This run uses the ASAP7 PDK with modified .lib files. The gates' delay, capacitance and power values were changed, so the results differ from those of the original ASAP7. The other PDK files (.lef, .gds, wire RC) are unchanged.

### src/rtl/jk_seq_pkg.sv
// Shared definitions for the JK counter sequencer: command opcodes, FSM states
// and the J/K excitation encodings.
package jk_seq_pkg;

  localparam logic [2:0] OP_NOP   = 3'd0;
  localparam logic [2:0] OP_CLEAR = 3'd1;
  localparam logic [2:0] OP_LOAD  = 3'd2;
  localparam logic [2:0] OP_UP    = 3'd3;
  localparam logic [2:0] OP_DOWN  = 3'd4;
  localparam logic [2:0] OP_STOP  = 3'd5;

  typedef enum logic [1:0] {
    IDLE     = 2'd0,
    RUN_UP   = 2'd1,
    RUN_DOWN = 2'd2
  } state_e;

  // {J,K} pairs
  localparam logic [1:0] JK_HOLD   = 2'b00;
  localparam logic [1:0] JK_RESET  = 2'b01;
  localparam logic [1:0] JK_SET    = 2'b10;
  localparam logic [1:0] JK_TOGGLE = 2'b11;

endpackage

### src/rtl/jk_count_sequencer_if.sv
// Command handshake and status bundle between the control logic (master)
// and the counter sequencer (slave).
interface jk_count_sequencer_if #(
  parameter int WIDTH = 4
);
  logic             cmd_valid;
  logic             cmd_ready;
  logic [2:0]       cmd_op;
  logic [WIDTH-1:0] cmd_data;
  logic [WIDTH-1:0] count;
  logic             busy;
  logic             tc;
  logic             done;
  logic             cmd_err;

  modport master (
    output cmd_valid, cmd_op, cmd_data,
    input  cmd_ready, count, busy, tc, done, cmd_err
  );

  modport slave (
    input  cmd_valid, cmd_op, cmd_data,
    output cmd_ready, count, busy, tc, done, cmd_err
  );
endinterface

### src/rtl/jk_count_sequencer_excite.sv
// Per-bit J/K excitation: toggle the bits that differ between the present and
// the wanted next count, hold the rest.
module jk_excite
  import jk_seq_pkg::*;
#(
  parameter int WIDTH = 4
) (
  input  logic [WIDTH-1:0] q,
  input  logic [WIDTH-1:0] next,
  output logic [WIDTH-1:0] j,
  output logic [WIDTH-1:0] k
);

  for (genvar gi = 0; gi < WIDTH; gi++) begin : g_bit
    logic [1:0] jk_bit;

    always_comb begin
      jk_bit = (q[gi] != next[gi]) ? JK_TOGGLE : JK_HOLD;
    end

    assign j[gi] = jk_bit[1];
    assign k[gi] = jk_bit[0];
  end

endmodule

### src/rtl/jk_ff.sv
// Single JK flip-flop cell with synchronous active-high reset.
module jk_ff
  import jk_seq_pkg::*;
(
  input  logic clock,
  input  logic reset,
  input  logic j,
  input  logic k,
  output logic q
);

  always_ff @(posedge clock) begin
    if (reset) begin
      q <= 1'b0;
    end else begin
      case ({j, k})
        JK_HOLD:  q <= q;
        JK_RESET: q <= 1'b0;
        JK_SET:   q <= 1'b1;
        default:  q <= ~q;
      endcase
    end
  end

endmodule

### src/rtl/jk_count_sequencer.sv
// Command-driven modulo-MODULUS counter built on a bank of jk_ff cells; the
// controller decides the next count and jk_excite turns it into J/K drives.
module jk_count_sequencer
  import jk_seq_pkg::*;
#(
  parameter int WIDTH   = 4,
  parameter int MODULUS = 10
) (
  input  logic                  clock,
  input  logic                  reset,
  jk_count_sequencer_if.slave   bus
);

  localparam logic [WIDTH:0] MOD_W = MODULUS[WIDTH:0];
  localparam logic [WIDTH:0] MAX_W = MOD_W - 1'b1;

  state_e           state_q, state_d;
  logic [WIDTH-1:0] steps_q, steps_d;
  logic             ready_q;
  logic             busy_q, tc_q, tc_d, done_q, done_d, err_q, err_d;

  logic [WIDTH-1:0] count_w, next_val, j_vec, k_vec;
  logic [WIDTH:0]   cnt_ext, up_ext, dn_ext, data_ext;
  logic [WIDTH-1:0] up_val, down_val, load_val, step_val;
  logic             up_wrap, down_wrap, go_up, step_wrap, accept;

  // Extra top bit lets MODULUS == 2**WIDTH and the down-borrow be detected.
  always_comb begin
    cnt_ext   = {1'b0, count_w};
    data_ext  = {1'b0, bus.cmd_data};
    up_ext    = cnt_ext + 1'b1;
    dn_ext    = cnt_ext - 1'b1;
    up_wrap   = (up_ext == MOD_W);
    down_wrap = dn_ext[WIDTH];
    up_val    = up_wrap ? '0 : up_ext[WIDTH-1:0];
    down_val  = down_wrap ? MAX_W[WIDTH-1:0] : dn_ext[WIDTH-1:0];
    load_val  = (data_ext > MAX_W) ? MAX_W[WIDTH-1:0] : bus.cmd_data;
    go_up     = (state_q == IDLE) ? (bus.cmd_op == OP_UP) : (state_q == RUN_UP);
    step_val  = go_up ? up_val : down_val;
    step_wrap = go_up ? up_wrap : down_wrap;
    accept    = bus.cmd_valid & ready_q;
  end

  always_comb begin
    next_val = count_w;
    state_d  = state_q;
    steps_d  = steps_q;
    tc_d     = 1'b0;
    done_d   = 1'b0;
    err_d    = 1'b0;
    case (state_q)
      IDLE: begin
        if (accept) begin
          case (bus.cmd_op)
            OP_CLEAR: next_val = '0;
            OP_LOAD:  next_val = load_val;
            OP_UP, OP_DOWN: begin
              if (bus.cmd_data == '0) begin
                done_d = 1'b1;
              end else begin
                // The first step is taken on the accepting edge itself.
                next_val = step_val;
                tc_d     = step_wrap;
                steps_d  = bus.cmd_data - 1'b1;
                if (bus.cmd_data == WIDTH'(1)) begin
                  done_d = 1'b1;
                end else begin
                  state_d = (bus.cmd_op == OP_UP) ? RUN_UP : RUN_DOWN;
                end
              end
            end
            OP_NOP, OP_STOP: ;
            default: err_d = 1'b1;
          endcase
        end
      end
      default: begin
        if (accept && bus.cmd_op == OP_STOP) begin
          state_d = IDLE;
          steps_d = '0;
          done_d  = 1'b1;
        end else if (accept && bus.cmd_op == OP_CLEAR) begin
          next_val = '0;
          state_d  = IDLE;
          steps_d  = '0;
          done_d   = 1'b1;
        end else begin
          err_d    = accept && (bus.cmd_op != OP_NOP);
          next_val = step_val;
          tc_d     = step_wrap;
          steps_d  = steps_q - 1'b1;
          if (steps_q == WIDTH'(1)) begin
            state_d = IDLE;
            done_d  = 1'b1;
          end
        end
      end
    endcase
  end

  always_ff @(posedge clock) begin
    if (reset) begin
      state_q <= IDLE;
      steps_q <= '0;
      ready_q <= 1'b0;
      busy_q  <= 1'b0;
      tc_q    <= 1'b0;
      done_q  <= 1'b0;
      err_q   <= 1'b0;
    end else begin
      state_q <= state_d;
      steps_q <= steps_d;
      ready_q <= 1'b1;
      busy_q  <= (state_d != IDLE);
      tc_q    <= tc_d;
      done_q  <= done_d;
      err_q   <= err_d;
    end
  end

  jk_excite #(.WIDTH(WIDTH)) u_excite (
    .q    (count_w),
    .next (next_val),
    .j    (j_vec),
    .k    (k_vec)
  );

  for (genvar gi = 0; gi < WIDTH; gi++) begin : g_cell
    jk_ff u_ff (
      .clock (clock),
      .reset (reset),
      .j     (j_vec[gi]),
      .k     (k_vec[gi]),
      .q     (count_w[gi])
    );
  end

  assign bus.count     = count_w;
  assign bus.cmd_ready = ready_q;
  assign bus.busy      = busy_q;
  assign bus.tc        = tc_q;
  assign bus.done      = done_q;
  assign bus.cmd_err   = err_q;

endmodule

### src/flat_wrapper.sv
// flat-port wrapper written by rule: the top's interface ports become plain ports
module jk_count_sequencer_flat import jk_seq_pkg::*;
#(
  parameter int WIDTH   = 4,
  parameter int MODULUS = 10
)
  (clock, reset, bus_cmd_valid, bus_cmd_op, bus_cmd_data, bus_cmd_ready, bus_count, bus_busy, bus_tc, bus_done, bus_cmd_err);
  jk_count_sequencer_if #(.WIDTH(WIDTH)) bus_i ();
  input  logic clock;
  input  logic reset;
  input wire logic [$bits(bus_i.cmd_valid)-1:0] bus_cmd_valid;
  input wire logic [$bits(bus_i.cmd_op)-1:0] bus_cmd_op;
  input wire logic [$bits(bus_i.cmd_data)-1:0] bus_cmd_data;
  output wire logic [$bits(bus_i.cmd_ready)-1:0] bus_cmd_ready;
  output wire logic [$bits(bus_i.count)-1:0] bus_count;
  output wire logic [$bits(bus_i.busy)-1:0] bus_busy;
  output wire logic [$bits(bus_i.tc)-1:0] bus_tc;
  output wire logic [$bits(bus_i.done)-1:0] bus_done;
  output wire logic [$bits(bus_i.cmd_err)-1:0] bus_cmd_err;
  assign bus_i.cmd_valid = bus_cmd_valid;
  assign bus_i.cmd_op = bus_cmd_op;
  assign bus_i.cmd_data = bus_cmd_data;
  assign bus_cmd_ready = bus_i.cmd_ready;
  assign bus_count = bus_i.count;
  assign bus_busy = bus_i.busy;
  assign bus_tc = bus_i.tc;
  assign bus_done = bus_i.done;
  assign bus_cmd_err = bus_i.cmd_err;
  jk_count_sequencer #(.WIDTH(WIDTH), .MODULUS(MODULUS)) u_core (.clock(clock), .reset(reset), .bus(bus_i));
endmodule
### config.mk
export PLATFORM = asap7
export DESIGN_NAME = jk_count_sequencer_flat
export DESIGN_NICKNAME = d
export VERILOG_FILES = /design/src/rtl/jk_seq_pkg.sv /design/src/rtl/jk_count_sequencer_if.sv /design/src/rtl/jk_count_sequencer_excite.sv /design/src/rtl/jk_ff.sv /design/src/rtl/jk_count_sequencer.sv /design/src/flat_wrapper.sv
export SDC_FILE = /design/constraint.sdc
export NUM_CORES = 1
export LEC_CHECK = 0
export ABC_AREA = 1
export BC_NLDM_LIB_FILES = /design/modified/asap7sc7p5t_AO_RVT_FF_nldm_211120.lib /design/modified/asap7sc7p5t_INVBUF_RVT_FF_nldm_220122.lib /design/modified/asap7sc7p5t_OA_RVT_FF_nldm_211120.lib /design/modified/asap7sc7p5t_SIMPLE_RVT_FF_nldm_211120.lib /design/modified/asap7sc7p5t_SEQ_RVT_FF_nldm_220123.lib
export BUFFER_PORTS_ARGS = -buffer_cell BUFx2_ASAP7_75t_R
export CORE_MARGIN = 0.75
export CORE_UTILIZATION = 47
export CORNER = BC
export CTS_CLUSTER_SIZE = 25
export DETAILED_ROUTE_END_ITERATION = 16
export PLACE_DENSITY = 0.67
export SLEW_MARGIN = 20
export SYNTH_ARGS = -nofsm -noshare
export SYNTH_HDL_FRONTEND = slang
export SYNTH_SLANG_ARGS = --single-unit
export TNS_END_PERCENT = 20
### constraint.sdc
# times in ps, capacitances in fF
create_clock -name clock -period 120 [get_ports clock]
set_input_delay 0 -clock clock [delete_from_list [all_inputs] [get_ports clock]]
set_output_delay 0 -clock clock [all_outputs]
set_load 0.5 [all_outputs]
### asap7_excerpts/config.mk
# Excerpt of asap7/config.mk
# A value set with ?= is a default, which the design's own settings replace.
export DONT_USE_CELLS          = *x1p*_ASAP7* *xp*_ASAP7*
export DONT_USE_CELLS          += SDF* ICG*
export PLACE_DENSITY ?= 0.60
export MIN_ROUTING_LAYER       ?= M2
export MIN_CLK_ROUTING_LAYER   ?= M4
export MAX_ROUTING_LAYER       ?= M7
### asap7_excerpts/tech.lef
# Excerpt of asap7/lef/asap7_tech_1x_201209.lef
LAYER M1
  TYPE ROUTING ;
  DIRECTION VERTICAL ;
  PITCH 0.036 ;
  WIDTH 0.018 ;
END M1
LAYER M2
  TYPE ROUTING ;
  DIRECTION HORIZONTAL ;
  WIDTH 0.018 ;
  PITCH 0.045 0.036 ;
END M2
LAYER M3
  TYPE ROUTING ;
  DIRECTION VERTICAL ;
  PITCH 0.036 ;
  WIDTH 0.018 ;
END M3
LAYER M4
  TYPE ROUTING ;
  DIRECTION HORIZONTAL ;
  PITCH 0.048 ;
  WIDTH 0.024 ;
END M4
LAYER M5
  TYPE ROUTING ;
  DIRECTION VERTICAL ;
  PITCH 0.048 ;
  WIDTH 0.024 ;
END M5
LAYER M6
  TYPE ROUTING ;
  DIRECTION HORIZONTAL ;
  PITCH 0.064 ;
  WIDTH 0.032 ;
END M6
LAYER M7
  TYPE ROUTING ;
  DIRECTION VERTICAL ;
  PITCH 0.064 ;
  WIDTH 0.032 ;
  TYPE ROUTING ;
  DIRECTION VERTICAL ;
END M7
# Excerpt of asap7/lef/asap7sc7p5t_28_R_1x_220121a.lef
SITE asap7sc7p5t
  CLASS CORE ;
  SIZE 0.054 BY 0.270 ;
END asap7sc7p5t
### asap7_excerpts/setRC.tcl
# Excerpt of asap7/setRC.tcl
# kohm/um and fF/um, for estimates until the routed wires are extracted.
set_layer_rc -layer M2 -resistance 4.62311E-02 -capacitance 1.84542E-01
set_layer_rc -layer M3 -resistance 3.63251E-02 -capacitance 1.53955E-01
set_layer_rc -layer M4 -resistance 2.03083E-02 -capacitance 1.89434E-01
set_layer_rc -layer M5 -resistance 1.93005E-02 -capacitance 1.71593E-01
set_layer_rc -layer M6 -resistance 1.18619E-02 -capacitance 1.76146E-01
set_layer_rc -layer M7 -resistance 1.25311E-02 -capacitance 1.47030E-01
set_wire_rc -signal -resistance 3.23151E-02 -capacitance 1.73323E-01
set_wire_rc -clock -resistance 5.13971E-02 -capacitance 1.44549E-01
### asap7_excerpts/modified/cells.lib
/* modified .lib (not the original values) */
/* An excerpt, not the whole library; the values are the modified ones that the flow read. It holds,
   for a selection of cell families, the type with the most instances after synthesis (run 1). It
   also covers part of the worst setup path after synthesis (run 1). Some of that path's arcs have
   their delay table, with only the index points near the path's slews and loads. The other tables
   are samples, cut to their first index points. Units and nominal conditions, the same in each
   file, are given once. Everything else is left out. */
/* /design/modified/asap7sc7p5t_AO_RVT_FF_nldm_211120.lib (modified) */
library (asap7sc7p5t_AO_RVT_FF_nldm_211120) {
  delay_model : table_lookup;
  capacitive_load_unit (1,ff);
  leakage_power_unit : "1pW";
  time_unit : "1ps";
  voltage_unit : "1V";
  nom_voltage : 0.77;
  lu_table_template (delay_template_7x7_x1) {
    variable_1 : input_net_transition;
    variable_2 : total_output_net_capacitance;
  }
  power_lut_template (power_template_7x7_x1) {
    variable_1 : input_transition_time;
    variable_2 : total_output_net_capacitance;
  }
  cell (AOI21x1_ASAP7_75t_R) {
    area : 0.11664;
    leakage_power () {
      value : 41.2042;
    }
    pin (Y) {
      direction : output;
      function : "(!A1 * !B) + (!A2 * !B)";
      timing () {
        related_pin : "A1";
        timing_sense : negative_unate;
        timing_type : combinational;
        cell_rise (delay_template_7x7_x1) {
          index_1 ("5, 10");
          index_2 ("0.36, 0.72, 1.44");
          values ( \
            "3.70025, 4.34271, 5.56682", \
            "4.28318, 4.9974, 6.24272" \
          );
        }
      }
      internal_power () {
        related_pin : "B";
        when : "(!A1 * !A2)";
        rise_power (power_template_7x7_x1) {
          index_1 ("5, 10");
          index_2 ("0.36, 0.72, 1.44");
          values ( \
            "0.240352, 0.243891, 0.247568", \
            "0.236307, 0.23827, 0.241734" \
          );
        }
      }
    }
    pin (A1) {
      direction : input;
      capacitance : 1.22739;
      rise_capacitance : 1.21105;
      fall_capacitance : 1.22739;
    }
    pin (A2) {
      direction : input;
      capacitance : 1.07887;
      rise_capacitance : 1.07795;
      fall_capacitance : 1.07887;
    }
    pin (B) {
      direction : input;
      capacitance : 1.2292;
      rise_capacitance : 1.2292;
      fall_capacitance : 1.22674;
    }
  }
}
/* /design/modified/asap7sc7p5t_INVBUF_RVT_FF_nldm_220122.lib (modified) */
library (asap7sc7p5t_INVBUF_RVT_FF_nldm_211120) {
  lu_table_template (delay_template_7x7_x1) {
    variable_1 : input_net_transition;
    variable_2 : total_output_net_capacitance;
  }
  cell (BUFx4f_ASAP7_75t_R) {
    area : 0.11664;
    pin (Y) {
      direction : output;
      function : "A";
      timing () {
        related_pin : "A";
        timing_sense : positive_unate;
        timing_type : combinational;
        cell_fall (delay_template_7x7_x1) {
          index_1 ("5, 10");
          index_2 ("5.76, 11.52");
          values ( \
            "14.2559, 17.8418", \
            "15.8629, 19.4421" \
          );
        }
      }
    }
    pin (A) {
      direction : input;
      capacitance : 1.24254;
      rise_capacitance : 1.24254;
      fall_capacitance : 1.2419;
    }
  }
  cell (BUFx6f_ASAP7_75t_R) {
    area : 0.1458;
    leakage_power () {
      value : 208.744;
    }
    pin (Y) {
      direction : output;
      function : "A";
    }
    pin (A) {
      direction : input;
      capacitance : 1.5198;
      rise_capacitance : 1.5198;
      fall_capacitance : 1.51577;
    }
  }
  cell (INVx1_ASAP7_75t_R) {
    area : 0.04374;
    leakage_power () {
      value : 23.1575;
    }
    pin (Y) {
      direction : output;
      function : "!A";
    }
    pin (A) {
      direction : input;
      capacitance : 0.957202;
      rise_capacitance : 0.957149;
      fall_capacitance : 0.957202;
    }
  }
  cell (INVx2_ASAP7_75t_R) {
    area : 0.05832;
    pin (Y) {
      direction : output;
      function : "!A";
      timing () {
        related_pin : "A";
        timing_sense : negative_unate;
        timing_type : combinational;
        cell_rise (delay_template_7x7_x1) {
          index_1 ("5, 10, 20");
          index_2 ("1.44, 2.88, 5.76, 11.52");
          values ( \
            "3.8151, 5.33139, 8.34881, 14.259", \
            "4.89641, 6.65283, 9.61771, 15.5718", \
            "6.44198, 8.78506, 12.3543, 18.3057" \
          );
        }
      }
    }
    pin (A) {
      direction : input;
      capacitance : 1.84863;
      rise_capacitance : 1.84729;
      fall_capacitance : 1.84863;
    }
  }
}
/* /design/modified/asap7sc7p5t_OA_RVT_FF_nldm_211120.lib (modified) */
library (asap7sc7p5t_OA_RVT_FF_nldm_211120) {
  lu_table_template (delay_template_7x7_x1) {
    variable_1 : input_net_transition;
    variable_2 : total_output_net_capacitance;
  }
  cell (OAI21x1_ASAP7_75t_R) {
    area : 0.11664;
    leakage_power () {
      value : 46.703;
    }
    pin (Y) {
      direction : output;
      function : "(!A1 * !A2) + (!B)";
      timing () {
        related_pin : "A1";
        timing_sense : negative_unate;
        timing_type : combinational;
        cell_rise (delay_template_7x7_x1) {
          index_1 ("5, 10, 20");
          index_2 ("0.72, 1.44");
          values ( \
            "6.93793, 8.68144", \
            "8.30786, 10.024", \
            "10.5941, 12.7168" \
          );
        }
      }
    }
    pin (A1) {
      direction : input;
      capacitance : 1.47466;
      rise_capacitance : 1.47466;
      fall_capacitance : 1.45765;
    }
    pin (A2) {
      direction : input;
      capacitance : 1.28391;
      rise_capacitance : 1.28236;
      fall_capacitance : 1.28391;
    }
    pin (B) {
      direction : input;
      capacitance : 1.64088;
      rise_capacitance : 1.64014;
      fall_capacitance : 1.64088;
    }
  }
}
/* /design/modified/asap7sc7p5t_SIMPLE_RVT_FF_nldm_211120.lib (modified) */
library (asap7sc7p5t_SIMPLE_RVT_FF_nldm_250407) {
  lu_table_template (delay_template_7x7) {
    variable_1 : input_net_transition;
    variable_2 : total_output_net_capacitance;
  }
  power_lut_template (power_template_7x7) {
    variable_1 : input_transition_time;
    variable_2 : total_output_net_capacitance;
  }
  cell (AND2x4_ASAP7_75t_R) {
    area : 0.1458;
    cell_leakage_power : 102.358;
    leakage_power () {
      value : 102.358;
    }
    pin (Y) {
      direction : output;
      function : "(A * B)";
      timing () {
        related_pin : "A";
        timing_sense : positive_unate;
        timing_type : combinational;
        cell_rise (delay_template_7x7) {
          index_1 ("5, 10");
          index_2 ("2.88, 5.76");
          values ( \
            "11.4689, 13.4927", \
            "12.2584, 14.2826" \
          );
        }
      }
    }
    pin (A) {
      direction : input;
      capacitance : 1.51191;
      rise_capacitance : 1.51191;
      fall_capacitance : 1.48161;
    }
    pin (B) {
      direction : input;
      capacitance : 1.45698;
      rise_capacitance : 1.4544;
      fall_capacitance : 1.45698;
    }
  }
  cell (NAND2x1_ASAP7_75t_R) {
    area : 0.08748;
    cell_leakage_power : 44.5439;
    leakage_power () {
      value : 44.5439;
    }
    pin (Y) {
      direction : output;
      function : "(!A) + (!B)";
      timing () {
        related_pin : "A";
        timing_sense : negative_unate;
        timing_type : combinational;
        cell_fall (delay_template_7x7) {
          index_1 ("10, 20, 40, 80");
          index_2 ("1.44, 2.88, 5.76");
          values ( \
            "4.50559, 6.1413, 9.3533", \
            "5.25373, 7.12074, 10.4574", \
            "6.26522, 8.51527, 12.3241", \
            "7.29647, 10.2771, 14.9739" \
          );
        }
      }
      internal_power () {
        related_pin : "B";
        rise_power (power_template_7x7) {
          index_1 ("5, 10");
          index_2 ("0.72, 1.44");
          values ( \
            "0.176115, 0.19255", \
            "0.160627, 0.174886" \
          );
        }
      }
    }
    pin (A) {
      direction : input;
      capacitance : 1.08977;
      rise_capacitance : 1.08977;
      fall_capacitance : 1.05576;
    }
    pin (B) {
      direction : input;
      capacitance : 1.09136;
      rise_capacitance : 1.08973;
      fall_capacitance : 1.09136;
    }
  }
  cell (NOR2x1_ASAP7_75t_R) {
    area : 0.08748;
    cell_leakage_power : 33.9459;
    leakage_power () {
      value : 33.9459;
    }
    pin (Y) {
      direction : output;
      function : "(!A * !B)";
      timing () {
        related_pin : "A";
        timing_sense : negative_unate;
        timing_type : combinational;
        cell_fall (delay_template_7x7) {
          index_1 ("10, 20, 40");
          index_2 ("0.72, 1.44");
          values ( \
            "8.13561, 9.86554", \
            "10.3378, 12.5307", \
            "13.3071, 16.193" \
          );
        }
      }
    }
    pin (A) {
      direction : input;
      capacitance : 1.25286;
      rise_capacitance : 1.21066;
      fall_capacitance : 1.25286;
    }
    pin (B) {
      direction : input;
      capacitance : 1.26982;
      rise_capacitance : 1.26982;
      fall_capacitance : 1.26756;
    }
  }
  cell (OR4x1_ASAP7_75t_R) {
    area : 0.10206;
    cell_leakage_power : 53.2663;
    leakage_power () {
      value : 53.2663;
    }
    pin (Y) {
      direction : output;
      function : "(A) + (B) + (C) + (D)";
      timing () {
        related_pin : "D";
        timing_sense : positive_unate;
        timing_type : combinational;
        cell_fall (delay_template_7x7) {
          index_1 ("5, 10, 20, 40");
          index_2 ("1.44, 2.88");
          values ( \
            "17.5802, 20.4985", \
            "18.0718, 20.987", \
            "19.0105, 21.9256", \
            "20.5219, 23.4791" \
          );
        }
      }
    }
    pin (A) {
      direction : input;
      capacitance : 0.643791;
      rise_capacitance : 0.643791;
      fall_capacitance : 0.642272;
    }
    pin (B) {
      direction : input;
      capacitance : 0.601372;
      rise_capacitance : 0.590101;
      fall_capacitance : 0.601372;
    }
    pin (C) {
      direction : input;
      capacitance : 0.600087;
      rise_capacitance : 0.587673;
      fall_capacitance : 0.600087;
    }
    pin (D) {
      direction : input;
      capacitance : 0.617834;
      rise_capacitance : 0.604337;
      fall_capacitance : 0.617834;
    }
  }
  cell (XOR2x2_ASAP7_75t_R) {
    area : 0.16038;
    cell_leakage_power : 115.136;
    leakage_power () {
      value : 115.136;
    }
    pin (Y) {
      direction : output;
      function : "(A * !B) + (!A * B)";
      timing () {
        related_pin : "A";
        timing_sense : non_unate;
        timing_type : combinational;
        cell_rise (delay_template_7x7) {
          index_1 ("5, 10");
          index_2 ("1.44, 2.88, 5.76");
          values ( \
            "19.0114, 21.1391, 24.7611", \
            "20.2191, 22.3502, 25.9714" \
          );
        }
      }
    }
    pin (A) {
      direction : input;
      capacitance : 1.29457;
      rise_capacitance : 1.19433;
      fall_capacitance : 1.29457;
    }
    pin (B) {
      direction : input;
      capacitance : 1.40626;
      rise_capacitance : 1.40626;
      fall_capacitance : 1.39776;
    }
  }
}
/* /design/modified/asap7sc7p5t_SEQ_RVT_FF_nldm_220123.lib (modified) */
library (asap7sc7p5t_SEQ_RVT_FF_nldm_220123) {
  lu_table_template (delay_template_7x7) {
    variable_1 : input_net_transition;
    variable_2 : total_output_net_capacitance;
  }
  power_lut_template (passive_power_template_7x1) {
    variable_1 : input_transition_time;
  }
  cell (DFFHQNx1_ASAP7_75t_R) {
    area : 0.2916;
    leakage_power () {
      value : 84.3909;
    }
    pin (QN) {
      direction : output;
      function : "IQN";
      timing () {
        related_pin : "CLK";
        timing_sense : non_unate;
        timing_type : rising_edge;
        cell_rise (delay_template_7x7) {
          index_1 ("5, 10");
          index_2 ("1.44, 2.88, 5.76");
          values ( \
            "23.7352, 27.2211, 33.0557", \
            "24.7164, 28.2062, 34.054" \
          );
        }
      }
    }
    pin (CLK) {
      direction : input;
      capacitance : 0.558551;
      rise_capacitance : 0.55367;
      fall_capacitance : 0.558551;
      internal_power () {
        when : "(!D * !QN)";
        fall_power (passive_power_template_7x1) {
          index_1 ("5, 10, 20");
          values ( \
            "0.46716, 0.463389, 0.460033" \
          );
        }
      }
    }
    pin (D) {
      direction : input;
      capacitance : 0.664844;
      rise_capacitance : 0.664844;
      fall_capacitance : 0.662604;
    }
    ff (IQN,IQNN) {
      clocked_on : "CLK";
      next_state : "!D";
    }
  }
}
The following results are with the modified .lib, not the original.
The excerpt's cells in the synthesized netlist (run 1)
{"lib_cell": "NAND2x1", "count": 66, "area_um2": 5.774}
{"lib_cell": "INVx1", "count": 30, "area_um2": 1.312}
{"lib_cell": "AOI21x1", "count": 26, "area_um2": 3.033}
{"lib_cell": "DFFHQNx1", "count": 15, "area_um2": 4.374}
{"lib_cell": "INVx2", "count": 9, "area_um2": 0.525}
{"lib_cell": "OR4x1", "count": 5, "area_um2": 0.510}
{"lib_cell": "NOR2x1", "count": 5, "area_um2": 0.437}
{"lib_cell": "BUFx6f", "count": 4, "area_um2": 0.583}
{"lib_cell": "XOR2x2", "count": 3, "area_um2": 0.481}
{"lib_cell": "AND2x4", "count": 2, "area_um2": 0.292}
{"lib_cell": "BUFx4f", "count": 1, "area_um2": 0.117}
{"lib_cell": "OAI21x1", "count": 1, "area_um2": 0.117}
{"lib_cell": "types not in the excerpt (17)", "count": 43, "area_um2": 4.928}
{"lib_cell": "total", "count": 210, "area_um2": 22.482}

Worst setup path after synthesis (run 1), arc by arc
Ideal clock, no wire load.
{"block": "synth_path_start", "kind": "register to register", "launch_clock_arrival_ps": 0.0}
{"lib_cell": "DFFHQNx1", "arc": "CLK->QN", "edge_in_out": "rise->rise", "input_transition_ps": 0.0, "output_load_fF": 4.35, "arc_delay_ps": 29.2, "out_arrival_ps": 29.2}
{"lib_cell": "NAND2x1", "arc": "A->Y", "edge_in_out": "rise->fall", "input_transition_ps": 21.8, "output_load_fF": 1.80, "arc_delay_ps": 5.8, "out_arrival_ps": 35.0}
{"lib_cell": "BUFx4f", "arc": "A->Y", "edge_in_out": "fall->fall", "input_transition_ps": 7.5, "output_load_fF": 10.69, "arc_delay_ps": 18.1, "out_arrival_ps": 53.2}
{"lib_cell": "INVx2", "arc": "A->Y", "edge_in_out": "fall->rise", "input_transition_ps": 15.7, "output_load_fF": 11.00, "arc_delay_ps": 16.6, "out_arrival_ps": 69.7}
{"lib_cell": "NOR2x1", "arc": "A->Y", "edge_in_out": "rise->fall", "input_transition_ps": 27.1, "output_load_fF": 0.62, "arc_delay_ps": 11.1, "out_arrival_ps": 80.8}
{"lib_cell": "OR4x1", "arc": "D->Y", "edge_in_out": "fall->fall", "input_transition_ps": 11.6, "output_load_fF": 1.85, "arc_delay_ps": 19.0, "out_arrival_ps": 99.8}
{"lib_cell": "INVx2", "arc": "A->Y", "edge_in_out": "fall->rise", "input_transition_ps": 9.8, "output_load_fF": 0.66, "arc_delay_ps": 3.9, "out_arrival_ps": 103.7}
{"block": "synth_capture", "arrival_time_ps": 103.7, "required_ps": 110.5, "slack_ps": 6.8}

The following results are with the modified .lib, not the original.
==> results of run 1 <==
[registers in the layout (all words and copies together), names as in the netlist]
register and count:
u_core.bus.busy 1, u_core.bus.cmd_err 1, u_core.bus.cmd_ready 1, u_core.bus.done 1, u_core.bus.tc 1, u_core.g_cell.u_ff.q 4
u_core.state_q 2, u_core.steps_q 4
[power breakdown]
group	switching, W	internal, W	total [W]
registers	0.0000144	0.000128	0.000143
logic	0.000134	0.0000719	0.000206
clock network	0.0000694	0.0000388	0.000108
[worst paths after layout]
path	startpoint	end	slack (ps)	cells after the start
worst max-delay path	u_core.g_cell[1].u_ff.q	u_core.g_cell[2].u_ff.q	6	9
worst min-delay path	bus_cmd_valid	u_core.bus.cmd_err	3	5
worst max register to register	u_core.g_cell[1].u_ff.q	u_core.g_cell[2].u_ff.q	6	9
worst min register to register	u_core.bus.cmd_ready	u_core.bus.cmd_err	30	2
[placed cells by master (no fill, tap or decap), drive strengths merged, types with 2 or more instances in the layout]
master | netlist | layout
AOI211 | 2 | 2
AND2 | 4 | 4
NAND2 | 69 | 69
AO21 | 9 | 9
DFFHQN | 15 | 15
NOR2 | 7 | 7
AO22 | 2 | 2
NAND3 | 5 | 5
XOR2 | 3 | 3
BUF | 10 | 44
AOI21 | 26 | 26
OR4 | 9 | 9
INV | 42 | 42
OR2 | 2 | 2
[routing by layer]
layer  wire (µm)  GRT usage (%)  vias up
M6             0              0        0
M3           185          14.15       61
M5             8          1.895        0
M2           175          18.61      925
M1             -              -      718
M7             0              0        -
M4            22          1.804       12
[critical path, delay by kind of cell, from the launching register on]
| kind | cells | cell delay [ps] |
|---|---|---|
| DFF | 1 | 41 |
| buffers and inverters | 1 | 13 |
| and+or+nand+nor | 6 | 30 |
| xor gates and xnor gates | 1 | 19 |
| AOI/OAI and AO/OA | 1 | 5 |
[synth_stat cells (2+ instances only)]
library cell | count | area, µm²
AND2x4 | 2 | 0.2916
NAND2x1 | 66 | 5.774
INVx1 | 30 | 1.312
INVx2 | 9 | 0.5249
DFFHQNx1 | 15 | 4.374
OR4x2 | 4 | 0.4666
XOR2x2 | 3 | 0.4811
AO21x1 | 9 | 0.7873
AO22x2 | 2 | 0.2916
NOR2x2 | 2 | 0.2916
AND2x2 | 2 | 0.1750
BUFx2 | 4 | 0.2916
NOR2x1 | 5 | 0.4374
OR4x1 | 5 | 0.5103
AOI21x1 | 26 | 3.033
AOI211x1 | 2 | 0.3499
BUFx6f | 4 | 0.5832
NAND2x2 | 3 | 0.4374
NAND3x1 | 5 | 0.8019
INVx3 | 3 | 0.2187
[kinds of logic (layout without fill, tap and decap cells)]
| logic type | Yosys count | after routing | share of synthesized area, % |
|---|---|---|---|
| AND/OR/NAND/NOR | 98 | 98 | 42.74 |
| buffers and inverters | 52 | 86 | 13.94 |
| AO/OA/AOI/OAI | 41 | 41 | 21.01 |
| flip-flops | 15 | 15 | 19.46 |
| XOR/XNOR | 4 | 4 | 2.853 |
[layout make-up]
cell class / instances / share of cell area [%]
inverters: 42 / 7.855
flip-flops and latches: 15 / 16.71
repair buffers: 40 / 11.53
multi-input cells: 143 / 57.21
well taps: 50 / 5.571
clock buffers: 4 / 1.114
[per-stage QoR]
stage | cells | hold slack [ps] | setup slack (ps) | instance area, µm²
after global placement | 275 | 20.25 | 5.500 | 24.79
after floorplan | 210 | 5.049 | 6.800 | 22.48
final | 294 | 2.668 | 6.298 | 26.17
after global routing | 294 | 2.127 | 3.284 | 26.17
after CTS | 294 | 2.069 | 7.641 | 26.17
after detailed placement | 275 | 20.10 | 5.433 | 24.79
==> impl_metrics.tcl, run 1 <==
set metrics [dict create \
    syn_nets 220 \
    postCtsSetupBuffers 0 \
    synth_seq_cells 15 \
    critPathArrivalTime_ps 142 \
    hpwl_um 314.1 \
    antennaDiodeCount 0 \
    peakVddDrop_mv 3.856 \
    ant_nets 0 \
    clock_latency_ps 32 \
    finalSetupViolCount 0 \
    clock_tree.buffer_depth 2 \
    status "finished, final reports clean" \
    io-pin-count 19 \
    synth-async-reset-ratio_pct 0 \
    required_ps 148 \
    via_per_inst 5.837 \
    setup_tns_ps 0 \
    path_common_cell "NAND2x1" \
    ys_types 29 \
    port_buffers 18 \
    initial_core_util_pct 48.57 \
    power.density_nw_per_um2 17440 \
    max_clock_freq_mhz 8795 \
    die_h_um 8.416 \
    wl_per_cell_um 1.333 \
    vias 1716 \
    cap_violations 0 \
    drtIter0Drc 36 \
    numClockSinks 15 \
    layout.area.seq_um2 4.374 \
    syn_area_um2 22.48 \
    wl_um 392 \
    slowest_stage "DFFHQNx1" \
    ys.flop_type "DFFHQNx1" \
    p_total_w 0.0004565 \
    final_util_pct 56.54 \
    grt_usage_pct 7.516 \
    drive_gt1_share_pct 31.97 \
    cts_tree "done" \
    numCtsBuffers 3 \
    yosysSeqAreaShare_pct 19.46 \
    finalCritPeriodShare_pct 94.75 \
    coreArea_um2 46.29 \
    die_w_um 8.416 \
    placementRows 25 \
    clock-root-buffer "BUFx2" \
    holdBufCountCts 15 \
    cts_resized 0 \
    dieArea_um2 70.83 \
    gp_congestion 0.5461 \
    syn_inst 210 \
    grt_pass1_vias 1536 \
    rsz0062_at_grt "no" \
    htree_num_levels 1 \
    crit_path_cell_trace "INVx3 -> NAND2x2 -> XOR2x2 -> NAND2x1 -> NAND2x1 -> NAND2x1 -> NAND2x1 -> NAND2x1 -> AOI21x1" \
    hold_violations 0 \
    critPathCaptureType "register" \
    syn_avg_cell_area_um2 0.1071 \
    critPathMaxStageDelay_ps 41 \
    overflow 0 \
    hp-class "in -> reg" \
    clk_pin_slew_worst_paths_ps 21 \
    yosys_warnings 1 \
    drtPass1Iterations 3 \
    nets 255 \
    power.leakage_nw 10.83 \
    min_period_ps 113.7 \
    clock_skew_ps 2.519 \
    syn2layout_area_growth_pct 16.41 \
    drv_slew 0 \
    grt_max_degree 10 \
    relSlewSlack_pct 85.74 \
    final.fill_count 281 \
    drc 0 \
    grt_pass1_wl_um 668 \
    crit_path_max_fanout 5 \
    multiInputGateArea_um2 14.97 \
    max_slew.worst_pin.slew_ps 45.62 \
    critical_path_class "reg -> reg" \
    startpoint_type "register" \
]
(Power assumes the default switching activity.)
==> inputs of run 2 (changes only) <==
--- a/config.mk
+++ b/config.mk
@@ -9,11 +9,12 @@
 export BC_NLDM_LIB_FILES = /design/modified/asap7sc7p5t_AO_RVT_FF_nldm_211120.lib /design/modified/asap7sc7p5t_INVBUF_RVT_FF_nldm_220122.lib /design/modified/asap7sc7p5t_OA_RVT_FF_nldm_211120.lib /design/modified/asap7sc7p5t_SIMPLE_RVT_FF_nldm_211120.lib /design/modified/asap7sc7p5t_SEQ_RVT_FF_nldm_220123.lib
 export BUFFER_PORTS_ARGS = -buffer_cell BUFx2_ASAP7_75t_R
 export CORE_MARGIN = 0.75
-export CORE_UTILIZATION = 47
+export CORE_UTILIZATION = 35
 export CORNER = BC
 export CTS_CLUSTER_SIZE = 25
 export DETAILED_ROUTE_END_ITERATION = 16
-export PLACE_DENSITY = 0.67
+export PLACE_DENSITY = 0.53
+export SETUP_SLACK_MARGIN = 5.0
 export SLEW_MARGIN = 20
 export SYNTH_ARGS = -nofsm -noshare
 export SYNTH_HDL_FRONTEND = slang
The following results are with the modified .lib, not the original.
==> impl_metrics.tcl, run 2 (synthesized netlist as in run 1, its figures left out) <==
set metrics [dict create \
    clk_pin_slew_worst_paths_ps 22 \
    critPathMaxStageDelay_ps 30 \
    antennaDiodeCount 0 \
    syn2layout_area_growth_pct 17.51 \
    relSlewSlack_pct 85.97 \
    max_slew.worst_pin.slew_ps 44.88 \
    crit_path_cell_trace "NAND2x1 -> BUFx3 -> AND2x4 -> AOI22x1 -> AOI21x1 -> BUFx2" \
    crit_path_max_fanout 6 \
    die_h_um 9.514 \
    wl_um 416 \
    cts_tree "done" \
    required_ps 146 \
    coreArea_um2 62.58 \
    initial_core_util_pct 35.93 \
    port_buffers 18 \
    clock-root-buffer "BUFx2" \
    wl_per_cell_um 1.377 \
    gp_congestion 0.5224 \
    peakVddDrop_mv 3.670 \
    max_clock_freq_mhz 8975 \
    dieArea_um2 90.52 \
    clock_tree.buffer_depth 2 \
    layout_commonest_cell "NAND2x1" \
    drive_gt1_share_pct 32.38 \
    wl_m4_um 19 \
    fin_worst_hold_slack_ps 2.423 \
    cap_violations 0 \
    hpwl_um 337.3 \
    rsz0062_at_grt "no" \
    critical_path_class "reg -> reg" \
    via_per_inst 5.467 \
    finalCritPeriodShare_pct 92.86 \
    p_total_w 0.0004572 \
    htree_num_levels 1 \
    slowest_stage "DFFHQNx1" \
    status "finished, final reports clean" \
    die_w_um 9.514 \
    clock_skew_ps 2.855 \
    grt_pass1_vias 1590 \
    io-pin-count 19 \
    ant_nets 0 \
    min_period_ps 111.4 \
    drv_slew 0 \
    wl_m3_um 198 \
    wl_m2_um 191 \
    vias 1651 \
    critPathCaptureType "register" \
    hold_violations 0 \
    power.leakage_nw 10.85 \
    clock_latency_ps 32 \
    placementRows 29 \
    nets 255 \
    drc 0 \
    setup_tns_ps 0 \
    grt_pass1_wl_um 710 \
    drtIter0Drc 11 \
    drtPass1Iterations 2 \
    numCtsBuffers 3 \
    final_cell_mix "66 x NAND2x1, 37 x BUFx2, 30 x INVx1" \
    top_regs "u_core.g_cell.u_ff.q (4), u_core.steps_q (4), u_core.state_q (2)" \
    critPathArrivalTime_ps 138 \
    numClockSinks 15 \
    grt_max_degree 11 \
    grt_usage_pct 6.208 \
    overflow 0 \
    finalSetupViolCount 0 \
    startpoint_type "register" \
    power.density_nw_per_um2 17310 \
    hp-class "in -> reg" \
]
-- run 2: cell types whose count changed in the layout (fill, tap and decap cells not counted) --
cell / delta
DFFHQNx1: -1
DFFHQNx2: +1
-- run 2: per-stage QoR --
stage / instance area [µm²] / utilization, % / std cells / worst slack (ps)
3_3_place_gp: 25.02 / 39.98 / 283 / 5.429
3_5_place_dp: 25.02 / 39.98 / 283 / 5.135
6_report: 26.42 / 42.22 / 302 / 8.574
4_1_cts: 26.40 / 42.19 / 302 / 5.372
5_1_grt: 26.42 / 42.22 / 302 / 5.005
2_1_floorplan: 22.48 / - / 210 / 6.800
-- run 2: layout make-up --
class	count	area (µm²)
Tap cell	58	1.691
Clock buffer	4	0.2916
Timing Repair Buffer	40	3.018
Sequential cell	15	4.389
Fill cell	361	36.16
Inverter	42	2.056
Multi-Input combinational cell	143	14.97
-- run 2: where the power goes --
part	internal, W	switching [W]
Clock	0.0000388	0.0000692
Sequential	0.000128	0.0000143
Combinational	0.0000719	0.000135
Total	0.000239	0.000218
-- run 2: path summary, 6_finish.rpt --
path / start / to / slack [ps] / cells after the start
worst max-delay path: u_core.state_q[1] / u_core.steps_q[0] / 9 / 6
worst min-delay path: bus_cmd_valid / u_core.bus.cmd_err / 2 / 5
worst max register to register: u_core.state_q[1] / u_core.steps_q[0] / 9 / 6
worst min register to register: u_core.bus.cmd_ready / u_core.bus.cmd_err / 31 / 2
-- run 2: worst max-delay path: cells and delay by family, from the launching register on --
kind / cells / cell delay, ps
buffers and inverters: 2 / 33
flip-flops: 1 / 30
AND/OR/NAND/NOR: 2 / 29
AO/OA/AOI/OAI: 2 / 10
-- run 2: timing repair --
action	4_1_cts	5_1_grt
hold buffers	15	0
hold endpoints to repair	12	0
setup buffers	0	0
setup endpoints to repair	0	4
gates resized for setup	0	1
-- run 2: routing by layer --
metal  up-vias  GRT usage, %  part of all wire, %
M7           -             0                    0
M6           0             0                    0
M5           0         1.106                  1.7
M4           8         1.610                  4.6
M3          45         12.18                   48
M2         880         15.13                   46
M1         718             -                    -
==> inputs of run 3 (changes only) <==
--- a/config.mk
+++ b/config.mk
@@ -9,11 +9,11 @@
 export BC_NLDM_LIB_FILES = /design/modified/asap7sc7p5t_AO_RVT_FF_nldm_211120.lib /design/modified/asap7sc7p5t_INVBUF_RVT_FF_nldm_220122.lib /design/modified/asap7sc7p5t_OA_RVT_FF_nldm_211120.lib /design/modified/asap7sc7p5t_SIMPLE_RVT_FF_nldm_211120.lib /design/modified/asap7sc7p5t_SEQ_RVT_FF_nldm_220123.lib
 export BUFFER_PORTS_ARGS = -buffer_cell BUFx2_ASAP7_75t_R
 export CORE_MARGIN = 0.75
-export CORE_UTILIZATION = 35
+export CORE_UTILIZATION = 34
 export CORNER = BC
 export CTS_CLUSTER_SIZE = 25
 export DETAILED_ROUTE_END_ITERATION = 16
-export PLACE_DENSITY = 0.53
+export PLACE_DENSITY = 0.52
 export SETUP_SLACK_MARGIN = 5.0
 export SLEW_MARGIN = 20
 export SYNTH_ARGS = -nofsm -noshare
The following results are with the modified .lib, not the original.
==> impl_metrics.tcl, run 3 (synthesized netlist as in run 1, its figures left out) <==
set metrics [dict create \
    crit_path_cell_trace "INVx3 -> NAND2x2 -> XOR2x2 -> NAND2x1 -> NAND2x1 -> NAND2x1 -> NAND2x1 -> NAND2x1 -> AOI21x1" \
    htree_num_levels 1 \
    rsz0062_at_grt "yes" \
    power.leakage_nw 11.07 \
    p_seq_share_pct 31.1 \
    peakVddDrop_mv 3.111 \
    max_clock_freq_mhz 8871 \
    vias 1669 \
    placementRows 29 \
    wl_m2_um 196 \
    status "finished, final reports clean" \
    via_per_inst 5.526 \
    wl_m3_um 203 \
    dieArea_um2 92.76 \
    clock_tree.buffer_depth 2 \
    max_slew.worst_pin.slew_ps 39.49 \
    numClockSinks 15 \
    clock_latency_ps 32 \
    clkPwrFrac_pct 23.5 \
    final.fill_count 358 \
    wl_m4_um 15 \
    min_period_ps 112.7 \
    initial_core_util_pct 35.45 \
    die_h_um 9.631 \
    slowest_stage "DFFHQNx1" \
    path_common_cell "NAND2x1" \
    hpwl_um 347.8 \
    drv_slew 0 \
    antennaDiodeCount 0 \
    critical_path_class "reg -> reg" \
    clk_pin_slew_worst_paths_ps 21 \
    hold_violations 0 \
    clock-root-buffer "BUFx2" \
    grt_pass1_wl_um 709 \
    drc 0 \
    crit_path_max_fanout 5 \
    critPathArrivalTime_ps 141 \
    layout_setup_ws_ps 7.276 \
    numCtsBuffers 3 \
    port_buffers 18 \
    grt_max_degree 10 \
    finalCritPeriodShare_pct 93.94 \
    power.density_nw_per_um2 17260 \
    cp_top_family "flip-flops" \
    drive_gt1_share_pct 32.38 \
    layout_commonest_cell "NAND2x1" \
    die_w_um 9.631 \
    final_util_pct 41.91 \
    power.net_switching_w 0.0002184 \
    coreArea_um2 63.42 \
    io-pin-count 19 \
    finalSetupViolCount 0 \
    startpoint_type "register" \
    syn2layout_area_growth_pct 18.22 \
    ant_nets 0 \
    hp-class "in -> reg" \
    overflow 0 \
    final_cell_mix "65 x NAND2x1, 37 x BUFx2, 30 x INVx1" \
    top_regs "u_core.g_cell.u_ff.q (4), u_core.steps_q (4), u_core.state_q (2)" \
    setup_tns_ps 0 \
    pre_cts_ws_ps 4.678 \
    cts_tree "done" \
    drtPass1Iterations 3 \
    sw_frac_of_total_pct 47.61 \
    nets 255 \
    clock_skew_ps 2.102 \
    postCtsSetupBuffers 0 \
    wl_um 428 \
    relSlewSlack_pct 87.66 \
    cap_violations 0 \
    grt_pass1_vias 1592 \
    fin_worst_hold_slack_ps 2.866 \
    required_ps 148 \
    critPathMaxStageDelay_ps 41 \
    gp_congestion 0.5357 \
    grt_usage_pct 6.179 \
    rrSetupSlack_ps 7 \
    critPathCaptureType "register" \
    critPathBufInv 1 \
    combPwrFrac_pct 45.4 \
    drtIter0Drc 26 \
    internal_power_w 0.0002403 \
    wl_per_cell_um 1.417 \
]
run 3: cell count changes in the layout (fill, tap and decap cells not counted):
cell	before	now
NAND2x2	3	4
DFFHQNx1	14	15
BUFx6f	0	2
NAND2x1	66	65
DFFHQNx2	1	0
BUFx3	7	5
run 3: layout make-up:
cell class / count / area (µm²) / area share (%)
clock buffers: 4 / 0.2916 / 1.097
inverters: 42 / 2.056 / 7.735
multi-input cells: 143 / 15.03 / 56.56
flip-flops and latches: 15 / 4.374 / 16.46
well taps: 58 / 1.691 / 6.363
repair buffers: 40 / 3.135 / 11.79
run 3: path summary, 6_finish.rpt:
path / from / endpoint / depth (start not counted)
worst max-delay path: u_core.g_cell[1].u_ff.q / u_core.g_cell[2].u_ff.q / 9
worst min-delay path: bus_cmd_valid / u_core.bus.cmd_err / 5
worst max register to register: u_core.g_cell[1].u_ff.q / u_core.g_cell[2].u_ff.q / 9
worst min register to register: u_core.bus.cmd_ready / u_core.bus.cmd_err / 2
run 3: repair_timing:
item,4_1_cts,5_1_grt
hold buffers,15,0
resized for setup,0,1
endpoints found under the setup margin,0,4
hold endpoints to repair,12,0
run 3: power groups by stage:
stage | combinational (W) | sequential (W) | clock (W)
after CTS | 0.000209 | 0.000142 | 0.000113
after global placement | 0.000200 | 0.000147 | 0
after detailed placement | 0.000199 | 0.000147 | 0
final | 0.000208 | 0.000143 | 0.000108
after global routing | 0.000220 | 0.000143 | 0.000117
after floorplan | 0.000176 | 0.000141 | 0
run 3: worst register-to-register path: cells and delay by family, from the launching register on:
kind,cells,stage delay (ps)
AO/OA/AOI/OAI,1,5
AND/OR/NAND/NOR,6,30
buffers and inverters,1,14
XOR/XNOR,1,19
flip-flops,1,41
run 3: per-layer routing:
layer / track usage, % / part of all wire [%]
M7: 0 / 0
M6: 0 / 0
M5: 1.422 / 3.0
M4: 1.679 / 3.5
M3: 12.24 / 47
M2: 14.54 / 46
run 3: stage by stage:
step | total power (W) | cell area [µm²] | instances
after detailed placement | 0.0003459 | 25.14 | 283
after global placement | 0.0003470 | 25.14 | 283
after CTS | 0.0004649 | 26.52 | 302
after floorplan | 0.0003177 | 22.48 | 210
final | 0.0004588 | 26.58 | 302
after global routing | 0.0004799 | 26.58 | 302
